<file path="src/rtl/i2c_reg_seq.sv">
// i2c_reg_seq: turns single register read/write requests into the command
// sequence of a byte-level I2C master (START / WR / RD / STOP / RESTART).
//
// state    | meaning
// ---------+-----------------------------------------------------------
// ST_IDLE  | ready for a request; also the cycle that re-arms req_ready
// ST_ISSUE | step pending, waiting for m_ready before strobing it
// ST_BLANK | strobe cycle; m_ready is ignored while the master reacts
// ST_WAIT  | master working; sample ack/data, advance when m_ready=1
module i2c_reg_seq #(
  parameter bit ABORT_ON_NACK = 1'b1
) (
  input  logic       clk,
  input  logic       rst,
  input  logic       req_valid,
  output logic       req_ready,
  input  logic       req_rw,
  input  logic [6:0] req_dev,
  input  logic [7:0] req_reg,
  input  logic [7:0] req_wdata,
  output logic       rsp_valid,
  output logic [7:0] rsp_rdata,
  output logic       rsp_nack,
  output logic       busy,
  output logic [2:0] m_cmd,
  output logic [7:0] m_din,
  output logic       m_wr_i2c,
  input  logic       m_ready,
  input  logic       m_done_tick,
  input  logic       m_ack,
  input  logic [7:0] m_dout
);

  localparam logic [2:0] CMD_START   = 3'b000;
  localparam logic [2:0] CMD_WR      = 3'b001;
  localparam logic [2:0] CMD_RD      = 3'b010;
  localparam logic [2:0] CMD_STOP    = 3'b011;
  localparam logic [2:0] CMD_RESTART = 3'b100;

  typedef enum logic [1:0] {ST_IDLE, ST_ISSUE, ST_BLANK, ST_WAIT} state_t;

  // One entry per bus step; the write path skips SP_RESTART..SP_RD.
  typedef enum logic [2:0] {
    SP_START, SP_WDEV, SP_WREG, SP_WDATA, SP_RESTART, SP_WDEVR, SP_RD, SP_STOP
  } step_t;

  state_t     state_q;
  step_t      step_q;
  step_t      step_nxt;
  logic       rw_q;
  logic [6:0] dev_q;
  logic [7:0] reg_q;
  logic [7:0] wdata_q;
  logic       nack_q;
  logic       step_is_wr;
  logic       byte_nack;
  logic       nack_now;

  function automatic logic [2:0] cmd_of(input step_t s);
    case (s)
      SP_START:   cmd_of = CMD_START;
      SP_RESTART: cmd_of = CMD_RESTART;
      SP_RD:      cmd_of = CMD_RD;
      SP_STOP:    cmd_of = CMD_STOP;
      default:    cmd_of = CMD_WR;
    endcase
  endfunction

  // Address bytes carry the R/W bit in the LSB; RD's din of 8'h01 tells the
  // master to NACK the single byte it reads.
  function automatic logic [7:0] din_of(input step_t s, input logic [6:0] dev,
                                        input logic [7:0] rg, input logic [7:0] wd);
    case (s)
      SP_WDEV:  din_of = {dev, 1'b0};
      SP_WREG:  din_of = rg;
      SP_WDATA: din_of = wd;
      SP_WDEVR: din_of = {dev, 1'b1};
      SP_RD:    din_of = 8'h01;
      default:  din_of = 8'h00;
    endcase
  endfunction

  // NACK seen this cycle is folded in so an ack and m_ready arriving together
  // still steer the abort decision.
  always_comb begin
    step_is_wr = (step_q == SP_WDEV) || (step_q == SP_WREG) ||
                 (step_q == SP_WDATA) || (step_q == SP_WDEVR);
    byte_nack  = (state_q == ST_WAIT) && m_done_tick && step_is_wr && m_ack;
    nack_now   = nack_q | byte_nack;
  end

  // Step successor, with the abort shortcut to STOP after a NACKed write byte.
  always_comb begin
    step_nxt = SP_STOP;
    case (step_q)
      SP_START:   step_nxt = SP_WDEV;
      SP_WDEV:    step_nxt = SP_WREG;
      SP_WREG:    step_nxt = rw_q ? SP_RESTART : SP_WDATA;
      SP_WDATA:   step_nxt = SP_STOP;
      SP_RESTART: step_nxt = SP_WDEVR;
      SP_WDEVR:   step_nxt = SP_RD;
      SP_RD:      step_nxt = SP_STOP;
      default:    step_nxt = SP_STOP;
    endcase
    if (ABORT_ON_NACK && step_is_wr && nack_now) step_nxt = SP_STOP;
  end

  assign busy = ~req_ready;

  // Sequencer FSM; all outputs registered.
  always_ff @(posedge clk) begin
    if (rst) begin
      state_q   <= ST_IDLE;
      step_q    <= SP_START;
      rw_q      <= 1'b0;
      dev_q     <= 7'h00;
      reg_q     <= 8'h00;
      wdata_q   <= 8'h00;
      nack_q    <= 1'b0;
      req_ready <= 1'b1;
      rsp_valid <= 1'b0;
      rsp_rdata <= 8'h00;
      rsp_nack  <= 1'b0;
      m_wr_i2c  <= 1'b0;
      m_cmd     <= CMD_START;
      m_din     <= 8'h00;
    end else begin
      m_wr_i2c  <= 1'b0;
      rsp_valid <= 1'b0;
      case (state_q)
        ST_IDLE: begin
          if (!req_ready) begin
            req_ready <= 1'b1;
          end else if (req_valid) begin
            rw_q      <= req_rw;
            dev_q     <= req_dev;
            reg_q     <= req_reg;
            wdata_q   <= req_wdata;
            nack_q    <= 1'b0;
            rsp_rdata <= 8'h00;
            rsp_nack  <= 1'b0;
            req_ready <= 1'b0;
            step_q    <= SP_START;
            if (m_ready) begin
              m_wr_i2c <= 1'b1;
              m_cmd    <= CMD_START;
              m_din    <= 8'h00;
              state_q  <= ST_BLANK;
            end else begin
              state_q  <= ST_ISSUE;
            end
          end
        end
        ST_ISSUE: begin
          if (m_ready) begin
            m_wr_i2c <= 1'b1;
            m_cmd    <= cmd_of(step_q);
            m_din    <= din_of(step_q, dev_q, reg_q, wdata_q);
            state_q  <= ST_BLANK;
          end
        end
        ST_BLANK: begin
          state_q <= ST_WAIT;
        end
        ST_WAIT: begin
          nack_q <= nack_now;
          if (m_done_tick && (step_q == SP_RD)) rsp_rdata <= m_dout;
          if (m_ready) begin
            if (step_q == SP_STOP) begin
              rsp_valid <= 1'b1;
              rsp_nack  <= nack_now;
              state_q   <= ST_IDLE;
            end else begin
              step_q   <= step_nxt;
              m_wr_i2c <= 1'b1;
              m_cmd    <= cmd_of(step_nxt);
              m_din    <= din_of(step_nxt, dev_q, reg_q, wdata_q);
              state_q  <= ST_BLANK;
            end
          end
        end
        default: state_q <= ST_IDLE;
      endcase
    end
  end

endmodule

</file>
<file path="config.mk">
export PLATFORM = asap7
export DESIGN_NAME = i2c_reg_seq
export DESIGN_NICKNAME = d
export VERILOG_FILES = /design/src/rtl/i2c_reg_seq.sv
export SDC_FILE = /design/constraint.sdc
export NUM_CORES = 1
export LEC_CHECK = 0
export BUFFER_PORTS_ARGS = -buffer_cell BUFx2_ASAP7_75t_R
export CAP_MARGIN = 20
export CORE_ASPECT_RATIO = 0.9
export CORE_MARGIN = 1
export CORE_UTILIZATION = 56
export CORNER = TC
export DETAILED_ROUTE_END_ITERATION = 8
export GPL_ROUTABILITY_DRIVEN = 0
export PLACE_DENSITY_LB_ADDON = 0.15
export SYNTH_ARGS = -nofsm -noshare
export SYNTH_HDL_FRONTEND = slang
export SYNTH_SLANG_ARGS = --single-unit
</file>
<file path="constraint.sdc">
# times in ps, capacitances in fF
create_clock -name clk -period 290 [get_ports clk]
set_input_delay 58 -clock clk [delete_from_list [all_inputs] [get_ports clk]]
set_output_delay 58 -clock clk [all_outputs]
set_load 5 [all_outputs]
</file>
==> results.toml, run 1 <==
[cts]
post_cts_resized = 0
htreeDepth = 2
worst_setup_hold_path_clk_slew_ps = 47
clockRootBuffer = "BUFx2"
cts_buffers = 5
post-cts-setup-buffer-count = 0
cts.sinks = 53
insertion_delay_ps = 59
cts_tree = "built"
ctsHoldBuffers = 0
ctsLongestPathBuffers = 2

[timing]
rsz0062_at_grt = "false"
max_freq_mhz = 3560
tns_ps = 0
setup_viol = 0
worst_clock_skew_ps = 6.811
worst_pin_slew_ps = 83.56
slew_headroom_pct = 73.89
fin_crit_ps = 280.9
finalHoldViolations = 0
min_period_over_period_pct = 96.86
final_max_slew_viol_count = 0
hold_ws_ps = 22.74

[min_path]
hp-start = "req_reg[0]"
hold_depth = 2
hold_class = "in2reg"
min_to = "reg_q[0]$_SDFFE_PP0P_"

[floorplanning]
pin_count = 62
die_y_um = 10.37
rows = 30
die_w_um = 11.29
start_util_pct = 58.21
dieArea_um2 = 117.1
coreArea_um2 = 74.80

[critical_path]
critPathCaptureType = "register"
rrSetupSlack_ps = 9
r2r_cells = 6
r2r_start = "step_q[0]$_SDFFE_PP0P_"
crit_path_start = "step_q[0]$_SDFFE_PP0P_"
cpMostUsedCell = "OR2x2"
crit_arrival_ps = 328
worstSetupPathType = "reg2reg"
cp_data_required_time_ps = 337
critPathTopFamily = "simple AND/OR/NAND/NOR gates"
slowest_stage = "DFFHQNx1"
cp_slowest_stage_delay_ps = 76
path_cells = "BUFx3, AND2x2, OR2x2, OR2x2, AO221x2, AOI21x1"
timing.rr.end = "step_q[1]$_SDFFE_PP0P_"
path_buf_inv = 1
crit_path_start_kind = "register"
critPathMaxFanout = 11

[grt]
gr-usage-all-layers_pct = 9.241
grt_pass1_vias = 3097
grt_pass1_wl_um = 1418
grt_start_max_net_pins = 38
overflow = 0

[cells_and_area]
n_antenna_cell = 0
final_cell_mix = "BUFx2 (67), INVx1 (54), DFFHQNx1 (52), OA211x2 (45), OR2x2 (27)"
nNetsFinal = 446
drive_above_1_share_pct = 46.94
final_common_cell = "BUFx2"
syn_to_final_growth_pct = 13.70

[power_and_ir_drop]
vdd_drop_max_mv = 2.636
p_leak_nw = 44.94
p_per_area_nw_per_um2 = 9420

[placed_design]
numPortBuffers = 61
dp_hpwl_um = 668.9

[synth]
synth_nets = 391
ys_ff_latch = 53
syn_area_per_cell_um2 = 0.1233
yosys_warnings = 1
syn_area_um2 = 43.54
postSynthCellCount = 353
ys_seq_area_share_pct = 35.50
ys_types = 32

[drt]
wl_m3_um = 393
first_pass_iters = 4
wl_per_cell_um = 1.896
drt-vias-per-instance = 7.480
drt_iter0_drc = 93
drtAntennaViolNets = 0
drcViolationCount = 0
m4_length_um = 124
via_count = 3508
wirelength_um = 889
wl_m2_um = 347

[status]
status = "finished, final reports clean"

[job]
maxCapViolations = 0
==> flip-flops by register name, indices dropped and copies added (netlist names), 2 cells and up <==
signal / flops
m_din: 8
reg_q: 8
rsp_rdata: 8
wdata_q: 8
dev_q: 7
m_cmd: 3
step_q: 3
state_q: 2
==> stage by stage <==
step | setup WS, ps | instance area [um2] | power, W | instances | utilization, %
final | 9.100 | 49.50 | 0.0004663 | 469 | 66.18
after global routing | 2.703 | 49.50 | 0.0004782 | 469 | 66.18
after CTS | 11.71 | 49.50 | 0.0004676 | 469 | 66.18
after detailed placement | 15.95 | 48.87 | 0.0003804 | 461 | 65.34
after global placement | 22.58 | 48.87 | 0.0003795 | 461 | 65.34
after floorplan | 2.410 | 43.57 | 0.0003570 | 353 | -
==> cell type report <==
| class | instances | area (um2) |
|---|---|---|
| fill | 415 | 25.30 |
| multi-input combinational | 216 | 23.31 |
| sequential | 53 | 15.47 |
| timing repair buffer | 77 | 5.905 |
| inverter | 55 | 2.435 |
| tap | 60 | 1.750 |
| clock buffer | 7 | 0.5540 |
| clock inverter | 1 | 0.07290 |
==> synth_stat cells (all sizes together) <==
master,n,area [um2]
AOI21,3,0.3499
DFFHQN,53,15.45
AND3,12,1.050
NOR3,1,0.1604
OR2,27,2.362
AO31,1,0.2333
OA22,7,1.021
OR4,3,0.3208
OA21,11,1.123
AOI221,9,1.837
OAI21,10,1.166
NAND2,14,1.225
INV,55,2.420
XNOR2,1,0.1604
AO21,16,1.400
OA211,45,5.249
AO22,2,0.2624
OR3,7,0.6124
AO221,1,0.1604
AO32,8,0.9331
AOI211,1,0.1750
AND4,13,1.341
NOR2,13,1.137
BUF,29,2.347
MAJ,1,0.1312
AND2,9,0.7873
AND5,1,0.1166
==> worst max-delay path by stage <==
stage | end | slack (ps) | cells after the start
finish | step_q[1]$_SDFFE_PP0P_ | 9 | 6
global route | m_din[6]$_SDFFE_PP0P_ | 3 | 5
CTS | step_q[1]$_SDFFE_PP0P_ | 12 | 6
detailed placement | step_q[1]$_SDFFE_PP0P_ | 16 | 6
global placement | step_q[1]$_SDFFE_PP0P_ | 23 | 6
floorplan | rsp_rdata[1]$_SDFFE_PP0P_ | 2 | 7
==> metal layers <==
metal | global-route usage, % | part of all wire [%]
M2 | 22.62 | 39
M3 | 17.04 | 44
M4 | 3.684 | 14
M5 | 1.948 | 2.6
M6 | 0 | 0
M7 | 0 | 0
==> kinds of logic after synthesis <==
group	synth area share (%)
buffers and inverters	10.95
adders and majority gates	0.3014
and+or+nand+nor	20.93
xor gates and xnor gates	0.3684
AOI/OAI and AO/OA	31.95
DFF	35.50
==> power by group <==
part	internal, W	total [W]	switching [W]
registers	0.000241	0.000253	0.0000123
logic	0.0000557	0.000118	0.0000622
clock network	0.0000287	0.0000955	0.0000668
Power figures use the tool's default switching activity.
==> run 2: changes to the inputs <==
RECOVER_POWER = 50   (was default)
TNS_END_PERCENT = 100   (was default)
==> results.toml, run 2 (synthesis gave the netlist of run 1 again) <==
[drt]
drcViolationCount = 0
drt-vias-per-instance = 7.486
drtAntennaViolNets = 0
first_pass_iters = 4
wirelength_um = 889
drt_iter0_drc = 93
via_count = 3511
wl_per_cell_um = 1.896

[floorplanning]
dieArea_um2 = 117.1
pin_count = 62
die_y_um = 10.37
rows = 30
die_w_um = 11.29
coreArea_um2 = 74.80
start_util_pct = 58.21

[power_and_ir_drop]
pwr-share-clk_pct = 20.5
p_per_area_nw_per_um2 = 9420
p_leak_nw = 44.86
combPwrFrac_pct = 25.3
internal_power_w = 0.0003249
power_frac_seq_pct = 54.2
vdd_drop_max_mv = 2.636
p_sw_share_pct = 30.26
switchingPower_w = 0.0001410

[timing]
finalHoldViolations = 0
min_period_over_period_pct = 96.86
worst_clock_skew_ps = 6.811
rsz0062_at_grt = "false"
setup_viol = 0
max_freq_mhz = 3560
slew_headroom_pct = 73.89
fin_crit_ps = 280.9
final_max_slew_viol_count = 0
worst_pin_slew_ps = 83.56
tns_ps = 0

[placed_design]
placed_area_um2 = 48.87
numPortBuffers = 61
dp_hpwl_um = 668.9

[critical_path]
r2r_start = "step_q[0]$_SDFFE_PP0P_"
cp_slowest_stage_delay_ps = 76
worstSetupPathType = "reg2reg"
slowest_stage = "DFFHQNx1"
critPathCaptureType = "register"
crit_path_start_kind = "register"
path_cells = "BUFx3, AND2x2, OR2x2, OR2x2, AO221x2, AOI21x1"
crit_path_start = "step_q[0]$_SDFFE_PP0P_"
path_buf_inv = 1
critPathMaxFanout = 11
cpMostUsedCell = "OR2x2"
critPathTopFamily = "simple AND/OR/NAND/NOR gates"
crit_arrival_ps = 328
cp_data_required_time_ps = 337

[status]
status = "finished, final reports clean"

[cts]
post_cts_resized = 0
clockRootBuffer = "BUFx2"
cts_buffers = 5
cts_tree = "built"
cts.sinks = 53
worst_setup_hold_path_clk_slew_ps = 47
insertion_delay_ps = 59
htreeDepth = 2
post-cts-setup-buffer-count = 0
ctsLongestPathBuffers = 2
ctsHoldBuffers = 0

[min_path]
hp-start = "req_reg[0]"
hold_class = "in2reg"

[cells_and_area]
n_antenna_cell = 0
final_cell_mix = "BUFx2 (67), INVx1 (55), DFFHQNx1 (52), OA211x2 (45), OR2x2 (27)"
seqCellArea_um2 = 15.47
multi_input_area_um2 = 23.31
syn_to_final_growth_pct = 13.63
nNetsFinal = 446
final_common_cell = "BUFx2"
stdcell_area_um2 = 49.47
drive_above_1_share_pct = 46.70
fill_cells = 416
fin_util_pct = 66.14

[grt]
grt_pass1_wl_um = 1418
overflow = 0
gr-usage-all-layers_pct = 9.241
grt_pass1_vias = 3097
grt_start_max_net_pins = 38

[job]
maxCapViolations = 0
## run 2: changes by cell type in the layout (fill, tap and decap cells not counted)
cell and change:
INVx1 +1, INVx3 -1
## run 2: layer usage
layer  vias up  wire length (um)  track usage [%]
M7           -                 0                0
M5           2                23            1.948
M1        1346                 -                -
M6           0                 0                0
M4          32               125            3.684
M2        1880               346            22.62
M3         251               393            17.04
## run 2: layout make-up
class | count | area share [%]
flip-flops and latches | 53 | 31.27
inverters | 55 | 4.863
repair buffers | 77 | 11.94
multi-input cells | 216 | 47.13
well taps | 60 | 3.537
clock inverters | 1 | 0.1474
clock buffers | 7 | 1.120
## run 2: per-stage QoR
step	hold slack [ps]	instances	power [W]	setup WS [ps]
floorplan	56.59	353	0.0003570	2.410
global placement	58.94	461	0.0003795	22.58
detailed placement	59.65	461	0.0003804	15.95
CTS	22.75	469	0.0004676	11.71
global route	20.26	469	0.0004780	2.703
finish	22.74	469	0.0004660	9.100
## run 2: final timing paths
kind                                                to  slack (ps)  cells after the start
worst min register to register   m_cmd[2]$_SDFFE_PP0P_          58                      1
worst max register to register  step_q[1]$_SDFFE_PP0P_           9                      6
worst min-delay path             reg_q[0]$_SDFFE_PP0P_          23                      2
worst max-delay path            step_q[1]$_SDFFE_PP0P_           9                      6
## run 2: power by group through the flow
stage	logic [W]	clock network, W	registers [W]
floorplan	0.0000959	0	0.000261
global placement	0.000117	0	0.000263
CTS	0.000118	0.0000967	0.000253
finish	0.000118	0.0000955	0.000253
global route	0.000123	0.000101	0.000254
detailed placement	0.000118	0	0.000263
## run 2: worst register-to-register path: stages (launching register included)
cell,delay (ps)
DFFHQNx1,76
BUFx3,34
AND2x2,32
OR2x2,41
OR2x2,35
AO221x2,38
AOI21x1,13
==> run 3: changes to the inputs <==
CTS_CLUSTER_SIZE = 20   (was default)
MAX_ROUTING_LAYER = M5   (was default)
==> results.toml, run 3 (synthesis gave the netlist of run 1 again) <==
[critical_path]
crit_arrival_ps = 326
cp_num_cells = 6
r2r_start = "step_q[0]$_SDFFE_PP0P_"
cp_slowest_stage_delay_ps = 76
cp_data_required_time_ps = 337
cpMostUsedCell = "OR2x2"
timing.rr.end = "step_q[1]$_SDFFE_PP0P_"
crit_path_start_kind = "register"
worstSetupPathType = "reg2reg"
path_cells = "BUFx3, AND2x2, OR2x2, OR2x2, AO221x2, AOI21x1"
critPathMaxFanout = 11
critPathCaptureType = "register"
r2r_cells = 6
rrSetupSlack_ps = 10
path_buf_inv = 1
slowest_stage = "DFFHQNx1"
critPathTopFamily = "simple AND/OR/NAND/NOR gates"

[timing]
hold_ws_ps = 23.04
slew_headroom_pct = 74.08
finalHoldViolations = 0
worst_pin_slew_ps = 82.95
final_max_slew_viol_count = 0
min_period_over_period_pct = 96.47
worst_clock_skew_ps = 7.057
max_freq_mhz = 3574
tns_ps = 0
setup_viol = 0
rsz0062_at_grt = "false"
fin_crit_ps = 279.8

[cts]
clockRootBuffer = "BUFx2"
post-cts-setup-buffer-count = 0
post_cts_resized = 0
cts_buffers = 5
cts_tree = "built"
worst_setup_hold_path_clk_slew_ps = 46
ctsHoldBuffers = 0
ctsLongestPathBuffers = 2
insertion_delay_ps = 59
htreeDepth = 2
cts.sinks = 53

[drt]
via_count = 3355
first_pass_iters = 4
m4_length_um = 116
drt_iter0_drc = 101
drcViolationCount = 0
drt-vias-per-instance = 7.154
drtAntennaViolNets = 0
wirelength_um = 884
wl_per_cell_um = 1.885
wl_m3_um = 393
wl_m2_um = 348

[job]
maxCapViolations = 0

[floorplanning]
start_util_pct = 58.21
pin_count = 62
dieArea_um2 = 117.1
die_y_um = 10.37
rows = 30
coreArea_um2 = 74.80
die_w_um = 11.29

[power_and_ir_drop]
p_per_area_nw_per_um2 = 9404
power.total_w = 0.0004652
p_leak_nw = 44.86
vdd_drop_max_mv = 2.407

[grt]
grt_pass1_wl_um = 1431
overflow = 0
grt_start_max_net_pins = 38
grt_pass1_vias = 3119
gr-usage-all-layers_pct = 12.16

[min_path]
hp-start = "req_reg[0]"
hold_class = "in2reg"
min_to = "reg_q[0]$_SDFFE_PP0P_"
hold_depth = 2

[cells_and_area]
final_common_cell = "BUFx2"
n_antenna_cell = 0
stdcell_area_um2 = 49.47
fin_util_pct = 66.14
syn_to_final_growth_pct = 13.63
drive_above_1_share_pct = 46.70
final_cell_mix = "BUFx2 (67), INVx1 (55), DFFHQNx1 (52), OA211x2 (45), OR2x2 (27)"
nNetsFinal = 446

[placed_design]
numPortBuffers = 61
placed_area_um2 = 48.87
dp_hpwl_um = 675.8

[status]
status = "finished, final reports clean"
run 3: cell counts in the layout (fill, tap and decap cells not counted):
Identical to the previous run, type by type.
run 3: layout make-up:
type / count / area (um2)
Fill cell: 444 / 25.33
Clock buffer: 7 / 0.5540
Multi-Input combinational cell: 216 / 23.31
Clock inverter: 1 / 0.07290
Inverter: 55 / 2.406
Timing Repair Buffer: 77 / 5.905
Sequential cell: 53 / 15.47
Tap cell: 60 / 1.750
run 3: layer usage:
layer	share of wire [%]	track usage, %	vias up
M2	39	22.92	1729
M6	0	-	0
M5	2.9	2.763	0
M3	44	17.09	245
M1	-	-	1346
M4	13	3.123	35
M7	0	-	-
run 3: where the power goes:
group	internal, W	switching, W
Combinational	0.0000556	0.0000623
Clock	0.0000287	0.0000659
Sequential	0.000241	0.0000121
run 3: through the flow:
| step | cells | setup WS (ps) |
|---|---|---|
| after floorplan | 353 | 2.410 |
| after global placement | 461 | 22.53 |
| after detailed placement | 461 | 16.34 |
| after CTS | 469 | 12.83 |
| after global routing | 469 | 3.048 |
| final | 469 | 10.22 |
run 3: worst reg2reg max path, delay by kind of cell, from the launching register on:
family                 cells  stage delay (ps)
AOI/OAI and AO/OA          2               50
and+or+nand+nor            3              109
buffers and inverters      1               34
DFF                        1               76
run 3: worst max-delay path by stage:
| stage | from | end |
|---|---|---|
| 2_1_floorplan | req_ready$_SDFFE_PP1P_ | rsp_rdata[1]$_SDFFE_PP0P_ |
| 3_3_place_gp | step_q[0]$_SDFFE_PP0P_ | step_q[1]$_SDFFE_PP0P_ |
| 3_5_place_dp | step_q[0]$_SDFFE_PP0P_ | step_q[1]$_SDFFE_PP0P_ |
| 4_1_cts | step_q[0]$_SDFFE_PP0P_ | step_q[1]$_SDFFE_PP0P_ |
| 5_1_grt | state_q[0]$_SDFFE_PP0P_ | m_din[2]$_SDFFE_PP0P_ |
| 6_report | step_q[0]$_SDFFE_PP0P_ | step_q[1]$_SDFFE_PP0P_ |
